==> config.mk <==
export PLATFORM = asap7
export DESIGN_NAME = demux_feeder
export DESIGN_NICKNAME = d
export VERILOG_FILES = /design/src/rtl/demux_feeder.sv
export SDC_FILE = /design/constraint.sdc
export NUM_CORES = 1
export LEC_CHECK = 0
export BUFFER_PORTS_ARGS = -buffer_cell BUFx2_ASAP7_75t_R
export CAP_MARGIN = 25
export CORE_MARGIN = 1
export CORE_UTILIZATION = 45
export CORNER = TC
export DETAILED_ROUTE_END_ITERATION = 6
export PLACE_DENSITY = 0.65
export SETUP_SLACK_MARGIN = 40.0
export SLEW_MARGIN = 20
export SYNTH_ARGS = -nofsm -noshare
export SYNTH_HDL_FRONTEND = slang
export SYNTH_SLANG_ARGS = --single-unit
==> constraint.sdc <==
# times in ps, capacitances in fF
create_clock -name clk -period 1260 [get_ports clk]
set_clock_uncertainty 10 [all_clocks]
set_input_delay 315 -clock clk [delete_from_list [all_inputs] [get_ports clk]]
set_output_delay 315 -clock clk [all_outputs]
set_load 1 [all_outputs]
==> src/rtl/demux_feeder.sv <==
// FIFO-buffered feeder for a 1:4 demux: queues {dest,data} words and presents them
// on registered a/{s1,s0}/a_valid when the destination channel is free.
module demux_feeder #(
    parameter int unsigned DW    = 4,
    parameter int unsigned DEPTH = 4
) (
    input  logic          clk,
    input  logic          rst,
    input  logic          flush,
    input  logic [DW-1:0] in_data,
    input  logic [1:0]    in_dest,
    input  logic          in_valid,
    output logic          in_ready,
    input  logic [3:0]    ch_busy,
    output logic [DW-1:0] a,
    output logic          s1,
    output logic          s0,
    output logic          a_valid,
    output logic          blocked,
    output logic [7:0]    stall_cnt
);

    localparam int unsigned AW = $clog2(DEPTH);
    localparam int unsigned CW = AW + 1;
    localparam int unsigned EW = DW + 2;

    typedef enum logic [1:0] {S_IDLE, S_RUN, S_BLOCKED} state_t;

    logic [EW-1:0] mem_q [DEPTH];
    logic [AW-1:0] wr_ptr_q, wr_ptr_d;
    logic [AW-1:0] rd_ptr_q, rd_ptr_d;
    logic [CW-1:0] count_q, count_d;
    logic [DW-1:0] a_q, a_d;
    logic [1:0]    sel_q, sel_d;
    logic          a_valid_q, a_valid_d;
    logic [7:0]    stall_q, stall_d;
    state_t        state_q, state_d;

    logic [EW-1:0] head_c;
    logic [EW-1:0] after_head_c;
    logic [1:0]    next_dest_c;
    logic          push_c;
    logic          pop_c;
    logic          stall_c;

    assign in_ready     = (count_q < CW'(DEPTH)) && !rst && !flush;
    assign push_c       = in_valid && in_ready;
    assign head_c       = mem_q[rd_ptr_q];
    assign after_head_c = mem_q[AW'(rd_ptr_q + AW'(1))];
    assign stall_c      = (count_q != '0) && ch_busy[head_c[EW-1 -: 2]];
    assign pop_c        = (count_q != '0) && !stall_c && !flush;

    // Storage is not reset; only pointers and count define validity.
    always_ff @(posedge clk) begin
        if (push_c) begin
            mem_q[wr_ptr_q] <= {in_dest, in_data};
        end
    end

    always_ff @(posedge clk or posedge rst) begin
        if (rst) begin
            wr_ptr_q  <= '0;
            rd_ptr_q  <= '0;
            count_q   <= '0;
            a_q       <= '0;
            sel_q     <= '0;
            a_valid_q <= 1'b0;
            stall_q   <= '0;
            state_q   <= S_IDLE;
        end else begin
            wr_ptr_q  <= wr_ptr_d;
            rd_ptr_q  <= rd_ptr_d;
            count_q   <= count_d;
            a_q       <= a_d;
            sel_q     <= sel_d;
            a_valid_q <= a_valid_d;
            stall_q   <= stall_d;
            state_q   <= state_d;
        end
    end

    // Next-state: FIFO bookkeeping, output word, stall counter and FSM.
    always_comb begin
        wr_ptr_d    = wr_ptr_q;
        rd_ptr_d    = rd_ptr_q;
        count_d     = count_q;
        a_d         = '0;
        sel_d       = sel_q;
        a_valid_d   = 1'b0;
        stall_d     = stall_q;
        state_d     = state_q;
        next_dest_c = head_c[EW-1 -: 2];

        if (flush) begin
            wr_ptr_d = '0;
            rd_ptr_d = '0;
            count_d  = '0;
            stall_d  = '0;
            state_d  = S_IDLE;
        end else begin
            if (stall_c && (stall_q != 8'hFF)) begin
                stall_d = stall_q + 8'd1;
            end
            if (pop_c) begin
                a_d       = head_c[DW-1:0];
                sel_d     = head_c[EW-1 -: 2];
                a_valid_d = 1'b1;
                rd_ptr_d  = AW'(rd_ptr_q + AW'(1));
            end
            if (push_c) begin
                wr_ptr_d = AW'(wr_ptr_q + AW'(1));
            end
            count_d = CW'(count_q + CW'(push_c) - CW'(pop_c));

            // Head after this edge: a word pushed into an empty slot becomes head.
            if (pop_c) begin
                next_dest_c = (count_q == CW'(1)) ? in_dest : after_head_c[EW-1 -: 2];
            end else if (count_q == '0) begin
                next_dest_c = in_dest;
            end

            if (count_d == '0) begin
                state_d = S_IDLE;
            end else if (ch_busy[next_dest_c]) begin
                state_d = S_BLOCKED;
            end else begin
                state_d = S_RUN;
            end
        end
    end

    assign a         = a_q;
    assign s1        = sel_q[1];
    assign s0        = sel_q[0];
    assign a_valid   = a_valid_q;
    assign blocked   = (state_q == S_BLOCKED);
    assign stall_cnt = stall_q;

endmodule

==> flow_summary.yaml, run 1 <==
drt:
  ant_nets: 0
  routedWlPerCell_um: 1.61
  num_vias: 2562
  drt_first_pass_iters: 3
  routed_via_density: 6.22
  drtIter0Drc: 73
  routed_wl_um: 664
  wl_m4_um: 48
  wl_m2_um: 293
  dr_wl_m3_um: 306
  drc: 0
clock_tree:
  cts_made_buffers: 5
  htreeDepth: 2
  cts.sinks: 48
  cts_root_buf: "BUFx2"
  clock_path_buffers: 2
  cts_tree: "done"
  cts_setup_buffers: 0
  cts_hold_buffers: 0
  cts-resized-gates: 0
  cts.clk_slew.worst_paths_ps: 48
  clock_latency_ps: 59
layout:
  final_cell_mix: "INVx1, NAND2x1, OA21x2, BUFx2"
  syn_to_final_growth_pct: 11.6
  diodes: 0
  mostFrequentLayoutCell: "INVx1"
  finalNonFillerCells: 412
  drive_gt1_frac: 0.369
  finalNetCount: 358
sta:
  rsz0062_at_grt: "false"
  finalSetupTns_ps: 0
  slew_headroom: 0.302
  max_freq_mhz: 1200
  hold_slack_ps: 53.8
  period_share: 0.660
  setup_viol: 0
  worst_pin_slew_ps: 223
  hold_viol_final: 0
  fin_crit_ps: 832
  drv_slew: 0
logic_synthesis:
  async_flop_share: 0.500
  synthCells: 298
  ys.flop_type: "DFFHQNx1"
  ys_seq_elements: 48
  yosysSeqAreaShare: 0.413
  avgSynthCellArea_um2: 0.131
  syn_area_um2: 39.0
  yosys_warnings: 1
  synth_cell_type_count: 36
power_and_ir_drop:
  p_per_area_mw_per_mm2: 4270
  p_leak_nw: 33.5
  ir_drop_mv: 0.965
  finalPower_uw: 186
job:
  maxCapViolations: 0
worst_setup_path:
  worstSetupPathType: "in -> out"
  cp-start-kind: "primary input"
  crit_path_max_fanout: 25
  worstPathRequired_ps: 935
  critPathTopFamily: "buffers and inverters"
  cpMostUsedCell: "BUFx2"
  critPathMaxStageDelay_ps: 92
  endpoint_kind: "output pin"
  cp_cell_sequence: "BUFx2 -> INVx1 -> AND3x1 -> BUFx2"
  path_buf_inv: 3
  cp_slowest_cell: "INVx1"
  cp.arrival_ps: 507
floorplanning:
  coreArea_um2: 84.8
  io_pins: 31
  num_rows: 34
  die_area_um2: 128
  start_util: 0.460
  fp.dieH_um: 11.3
  die_w_um: 11.3
global_routing:
  grt_pass1_vias: 2414
  grt-ovfl-total: 0
  grt_max_degree: 29
  grt_pass1_wl_mm: 1.11
  grt_util_all_layers: 0.0681
placed_design:
  port_buffers: 30
  dp_hpwl_um: 490
  gp_congestion: 0.583
  dp_cells: 404
outcome:
  outcome: "complete, no violations"
hold_path:
  hold_path.class: "reg -> reg"
## report_power, final
part,internal [mW],switching [mW]
logic,0.0521,0.0432
clock network,0.00523,0.0156
registers,0.0581,0.0114
total,0.115,0.0702
## kinds of logic after synthesis
family	synth area share
adders and majority gates	0.00860
other	0.00112
DFF	0.413
and+or+nand+nor	0.236
xor gates and xnor gates	0.0165
buffers and inverters	0.0808
AOI/OAI and AO/OA	0.244
## layout make-up
cell class / count / area (um2)
Sequential cell: 48 / 16.1
Inverter: 42 / 1.88
Multi-Input combinational cell: 192 / 19.7
Timing Repair Buffer: 30 / 2.19
Tie cell: 24 / 1.05
Fill cell: 492 / 41.3
Tap cell: 68 / 1.98
Clock inverter: 3 / 0.248
Clock buffer: 5 / 0.365
## final timing paths
path / start / end / slack, ps / cells after the start
setup / recovery: rst / in_ready / 428 / 4
hold / removal: mem_q[3][0] / mem_q[3][0] / 54 / 2
setup reg to reg: rd_ptr_q[1] / state_q[0] / 701 / 12
hold reg to reg: mem_q[3][0] / mem_q[3][0] / 54 / 2
max in group asynchronous: rst / state_q[1] / 910 / 2
min in group asynchronous: rst / stall_cnt[2] / 293 / 2
## cells in the mapped netlist, types with 2 or more instances
master,n,area [um2]
DFFASRHQNx1,24,9.10
OR3x1,8,0.700
OA211x2,19,2.22
OAI21x1,3,0.350
NOR2x1,15,1.31
NAND2x1,37,3.24
AND3x1,12,1.05
OA21x2,35,3.57
AOI211x1,2,0.350
AO21x1,18,1.57
BUFx3,2,0.175
XNOR2x2,4,0.642
OR2x2,4,0.350
AND2x2,16,1.40
OR4x1,2,0.204
OA31x2,2,0.437
DFFHQNx1,24,7.00
BUFx2,11,0.802
NOR3x1,2,0.321
INVx1,40,1.75
AO211x2,2,0.467
BUFx6f,2,0.292
## per-layer routing
layer,share of wire,up-vias,GRT usage
M5,0.024,0,0.0163
M3,0.46,94,0.131
M1,-,1050,-
M2,0.44,1398,0.166
M4,0.072,20,0.0209
M7,0,-,0
M6,0,0,0
## per-stage QoR
stage                     cell area (um2)  setup WS, ps  utilization
after floorplan                      40.0           483            -
after global placement               42.9           433        0.506
after detailed placement             42.9           427        0.506
after CTS                            43.5           427        0.513
after global routing                 43.5           411        0.513
final                                43.5           428        0.513
## registers in the layout, summed over array words and instances (netlist names)
signal	flops
mem_q	24
stall_cnt	8
a	4
count_q	3
rd_ptr_q	2
sel_q	2
state_q	2
wr_ptr_q	2
a_valid	1
## worst register-to-register path: stages, from the launching register on
cell and delay [ps]:
DFFASRHQNx1 151, INVx2 62, AO211x2 44, AND3x1 36, OR3x1 39, AND4x1 43, NOR2x1 19, OR2x2 29
FAx1 41, AND2x2 26, AO21x1 27, AOI211x1 18, NOR2x1 14
Note: power is estimated with default switching activity, not from simulation.
==> run 2: changes to the inputs <==
==> constraint.sdc (replaced) <==
# times in ps, capacitances in fF
create_clock -name clk -period 790 [get_ports clk]
set_clock_uncertainty 10 [all_clocks]
set_input_delay 197.5 -clock clk [delete_from_list [all_inputs] [get_ports clk]]
set_output_delay 197.5 -clock clk [all_outputs]
set_load 1 [all_outputs]
==> flow_summary.yaml, run 2 (synthesized netlist as in run 1, its figures left out) <==
drt:
  routed_via_density: 6.38
  routed_wl_um: 664
  drt_first_pass_iters: 2
  drtIter0Drc: 42
  drc: 0
  num_vias: 2633
  ant_nets: 0
  routedWlPerCell_um: 1.61
global_routing:
  grt-ovfl-total: 0
  grt_util_all_layers: 0.0676
  grt_pass1_wl_mm: 1.10
  grt_pass1_vias: 2487
  grt_max_degree: 29
power_and_ir_drop:
  seqPwrFrac: 0.370
  power.internal_uw: 188
  finalPower_uw: 300
  p_leak_nw: 33.8
  ir_drop_mv: 1.35
  p_per_area_mw_per_mm2: 6870
  p_clk_frac: 0.121
  pwr-share-comb: 0.509
  power_switching_uw: 112
  swShare: 0.373
clock_tree:
  clock_path_buffers: 2
  cts_setup_buffers: 0
  cts_tree: "done"
  cts-resized-gates: 0
  cts_root_buf: "BUFx2"
  cts_hold_buffers: 0
  cts.sinks: 48
  cts_made_buffers: 5
  clock_latency_ps: 58
  cts.clk_slew.worst_paths_ps: 45
  htreeDepth: 2
worst_setup_path:
  cp.arrival_ps: 601
  worstPathRequired_ps: 837
  cp-start-kind: "flip-flop"
  critPathMaxStageDelay_ps: 150
  cpMostUsedCell: "NOR2x1"
  cp_cell_sequence: "INVx2 -> AO211x2 -> AND3x1 -> OR3x1 -> AND4x1 -> NOR2x1 -> OR2x2 -> FAx1 -> AND2x2 -> AO21x1 -> AOI211x1 -> NOR2x1"
  crit_path_max_fanout: 28
  endpoint_kind: "flip-flop"
  cp_slowest_cell: "DFFASRHQNx1"
  worstSetupPathType: "reg -> reg"
layout:
  top_register: "mem_q"
  syn_to_final_growth_pct: 12.1
  finalNonFillerCells: 413
  largest_reg_flops: 24
  finalNetCount: 359
  final_cell_mix: "INVx1, NAND2x1, OA21x2, BUFx2"
  drive_gt1_frac: 0.371
  mostFrequentLayoutCell: "INVx1"
  diodes: 0
placed_design:
  dp_hpwl_um: 487
  dp_cells: 405
  port_buffers: 30
  gp_congestion: 0.585
sta:
  max_freq_mhz: 1810
  hold_slack_ps: 53.9
  finalSetupTns_ps: 0
  worst_pin_slew_ps: 221
  slew_headroom: 0.309
  hold_viol_final: 0
  rsz0062_at_grt: "false"
  period_share: 0.701
  fin_crit_ps: 553
  setup_viol: 0
  drv_slew: 0
floorplanning:
  fp.dieH_um: 11.3
  num_rows: 34
  die_w_um: 11.3
  start_util: 0.460
  coreArea_um2: 84.8
  io_pins: 31
  die_area_um2: 128
hold_path:
  hold_path.class: "reg -> reg"
job:
  maxCapViolations: 0
outcome:
  outcome: "complete, no violations"
run 2: cell count changes in the layout (fill, tap and decap cells not counted), sizes merged:
cell  change
BUF       +2
INV       -1
run 2: power groups by stage:
stage	logic [mW]	clock network [mW]	registers (mW)
after floorplan	0.145	0	0.107
after global placement	0.152	0	0.114
after detailed placement	0.152	0	0.114
after CTS	0.153	0.0369	0.111
after global routing	0.161	0.0391	0.112
final	0.153	0.0363	0.111
run 2: area by class of cell:
cell class              instances  area, um2
clock buffers                   6      0.539
clock inverters                 2      0.175
fillers                       457       41.1
inverters                      42       1.88
multi-input cells             192       19.7
flip-flops and latches         48       16.1
well taps                      68       1.98
tie cells                      24       1.05
repair buffers                 31       2.27
run 2: routing by layer:
metal  routed length, um  vias up  global-route usage
M1                     -     1052                   -
M2                   272     1443               0.154
M5                    19        0              0.0210
M7                     0        -                   0
M6                     0        0                   0
M4                    49       21              0.0190
M3                   321      117               0.137
run 2: path summary, 6_finish.rpt:
kind / start / to / slack (ps) / cells after the start
worst min-delay path: mem_q[3][3] / mem_q[3][3] / 54 / 2
min in group asynchronous: rst / a[1] / 150 / 3
worst min register to register: mem_q[3][3] / mem_q[3][3] / 54 / 2
worst max register to register: rd_ptr_q[1] / state_q[0] / 237 / 12
max in group asynchronous: rst / rd_ptr_q[1] / 593 / 3
worst max-delay path: rd_ptr_q[1] / state_q[0] / 237 / 12
run 2: worst max-delay path, delay by kind of cell, from the launching register on:
family                   cells  cell delay (ps)
AND/OR/NAND/NOR              7              201
flip-flops                   1              150
AO/OA/AOI/OAI                3               88
buffers and inverters        1               59
adder cells (fa/ha/maj)      1               41
run 2: per-stage QoR:
| stage | cell area, um2 | util | setup slack [ps] |
|---|---|---|---|
| global placement | 43.0 | 0.507 | 212 |
| finish | 43.7 | 0.515 | 237 |
| detailed placement | 43.0 | 0.507 | 205 |
| CTS | 43.7 | 0.515 | 234 |
| global route | 43.7 | 0.515 | 208 |
| floorplan | 40.0 | - | 212 |
==> run 3: changes to the inputs <==
==> constraint.sdc (replaced) <==
# times in ps, capacitances in fF
create_clock -name clk -period 515 [get_ports clk]
set_clock_uncertainty 10 [all_clocks]
set_input_delay 128.75 -clock clk [delete_from_list [all_inputs] [get_ports clk]]
set_output_delay 128.75 -clock clk [all_outputs]
set_load 1 [all_outputs]
==> flow_summary.yaml, run 3 (synthesized netlist as in run 1, its figures left out) <==
power_and_ir_drop:
  p_per_area_mw_per_mm2: 10700
  power_switching_uw: 173
  p_clk_frac: 0.141
  seqPwrFrac: 0.343
  p_leak_nw: 36.4
  ir_drop_mv: 2.13
  power.internal_uw: 308
  swShare: 0.359
  pwr-share-comb: 0.515
sta:
  slew_headroom: 0.616
  drv_slew: 0
  setup_viol: 0
  rsz0062_at_grt: "false"
  hold_viol_final: 0
  period_share: 0.879
  hold_slack_ps: 53.8
  fin_crit_ps: 453
  finalSetupTns_ps: 0
  max_freq_mhz: 2210
  worst_pin_slew_ps: 123
layout:
  diodes: 0
  syn_to_final_growth_pct: 15.3
  final_cell_mix: "INVx1, NAND2x1, BUFx2, OA21x2"
  top_register: "mem_q"
  finalNetCount: 370
  drive_gt1_frac: 0.393
  largest_reg_flops: 24
  mostFrequentLayoutCell: "INVx1"
clock_tree:
  cts.clk_slew.worst_paths_ps: 44
  htreeDepth: 2
  cts_tree: "done"
  cts_hold_buffers: 0
  clock_path_buffers: 2
  cts.sinks: 48
  clock_latency_ps: 58
  cts_root_buf: "BUFx2"
  cts_made_buffers: 5
worst_setup_path:
  cp.arrival_ps: 484
  r2r_start: "rd_ptr_q[0]"
  crit_start: "rd_ptr_q[0]"
  worstSetupPathType: "reg -> reg"
  endpoint_kind: "flip-flop"
  crit_path_max_fanout: 10
  r2r_slack_ps: 62
  worstPathRequired_ps: 547
  cp-start-kind: "flip-flop"
floorplanning:
  num_rows: 34
  die_w_um: 11.3
  io_pins: 31
  start_util: 0.460
  die_area_um2: 128
  coreArea_um2: 84.8
  fp.dieH_um: 11.3
hold_path:
  hold_path.class: "reg -> reg"
  worstHoldStart: "mem_q[3][2]"
drt:
  drtIter0Drc: 43
  ant_nets: 0
  routed_wl_um: 678
  wl_m2_um: 289
  routedWlPerCell_um: 1.60
  routed_via_density: 6.15
  wl_m4_um: 46
  num_vias: 2608
  drt_first_pass_iters: 3
  drc: 0
  dr_wl_m3_um: 325
global_routing:
  grt-ovfl-total: 0
  grt_max_degree: 25
  grt_util_all_layers: 0.0685
  grt_pass1_vias: 2518
  grt_pass1_wl_mm: 1.13
placed_design:
  dp_hpwl_um: 516
  port_buffers: 30
  gp_congestion: 0.557
job:
  maxCapViolations: 0
outcome:
  outcome: "complete, no violations"
[run 3: changes by cell type in the layout (fill, tap and decap cells not counted), sizes merged]
cell  delta
INV      -1
BUF     +12
[run 3: what timing repair did]
item / in CTS / in global routing
setup buffers: 3 / 2
pin swaps: 0 / 1
endpoints found under the setup margin: 2 / 1
gates resized for setup: 0 / 0
[run 3: power groups by stage]
stage          combinational (mW)  clock, mW  sequential, mW
2_1_floorplan               0.222          0           0.165
3_3_place_gp                0.240          0           0.171
3_5_place_dp                0.241          0           0.171
4_1_cts                     0.247     0.0690           0.165
5_1_grt                     0.261     0.0714           0.167
6_report                    0.248     0.0680           0.165
[run 3: metrics by stage]
step                      instances  setup slack [ps]  power, mW  instance area (um2)  utilization
after floorplan                 321              47.4      0.387                 40.0            -
after global placement          411              43.0      0.411                 43.5        0.513
after detailed placement        411              35.7      0.412                 43.5        0.513
after CTS                       422              58.0      0.481                 44.8        0.528
after global routing            424              40.7      0.500                 45.0        0.530
final                           424              62.1      0.481                 45.0        0.530
[run 3: worst paths after layout]
| check | cells after the start | to |
|---|---|---|
| setup / recovery | 12 | state_q[0] |
| setup reg to reg | 12 | state_q[0] |
| hold / removal | 2 | mem_q[3][2] |
| max in group asynchronous | 3 | sel_q[0] |
| hold reg to reg | 2 | mem_q[3][2] |
| min in group asynchronous | 3 | a_valid |
[run 3: final cells by class]
type	instances	area [um2]
Clock buffer	7	0.875
Clock inverter	1	0.0729
Fill cell	469	39.8
Inverter	42	1.90
Multi-Input combinational cell	192	19.7
Sequential cell	48	16.1
Tap cell	68	1.98
Tie cell	24	1.05
Timing Repair Buffer	42	3.30
[run 3: critical path, stage by stage (launching register included)]
cell and delay, ps:
DFFASRHQNx1 69, BUFx3 31, OA211x2 51, OR4x1 48, OR3x2 45, AND4x1 26, NOR2x1 17, OR2x2 24
FAx1 37, AND2x2 27, AO21x1 21, AOI211x1 15, NOR2x1 14
[run 3: layer usage]
metal | vias to the layer above | GRT usage | part of all wire
M1 | 1074 | - | -
M5 | 0 | 0.0177 | 0.022
M4 | 21 | 0.0209 | 0.068
M6 | 0 | 0 | 0
M2 | 1422 | 0.161 | 0.43
M7 | - | 0 | 0
M3 | 91 | 0.135 | 0.48
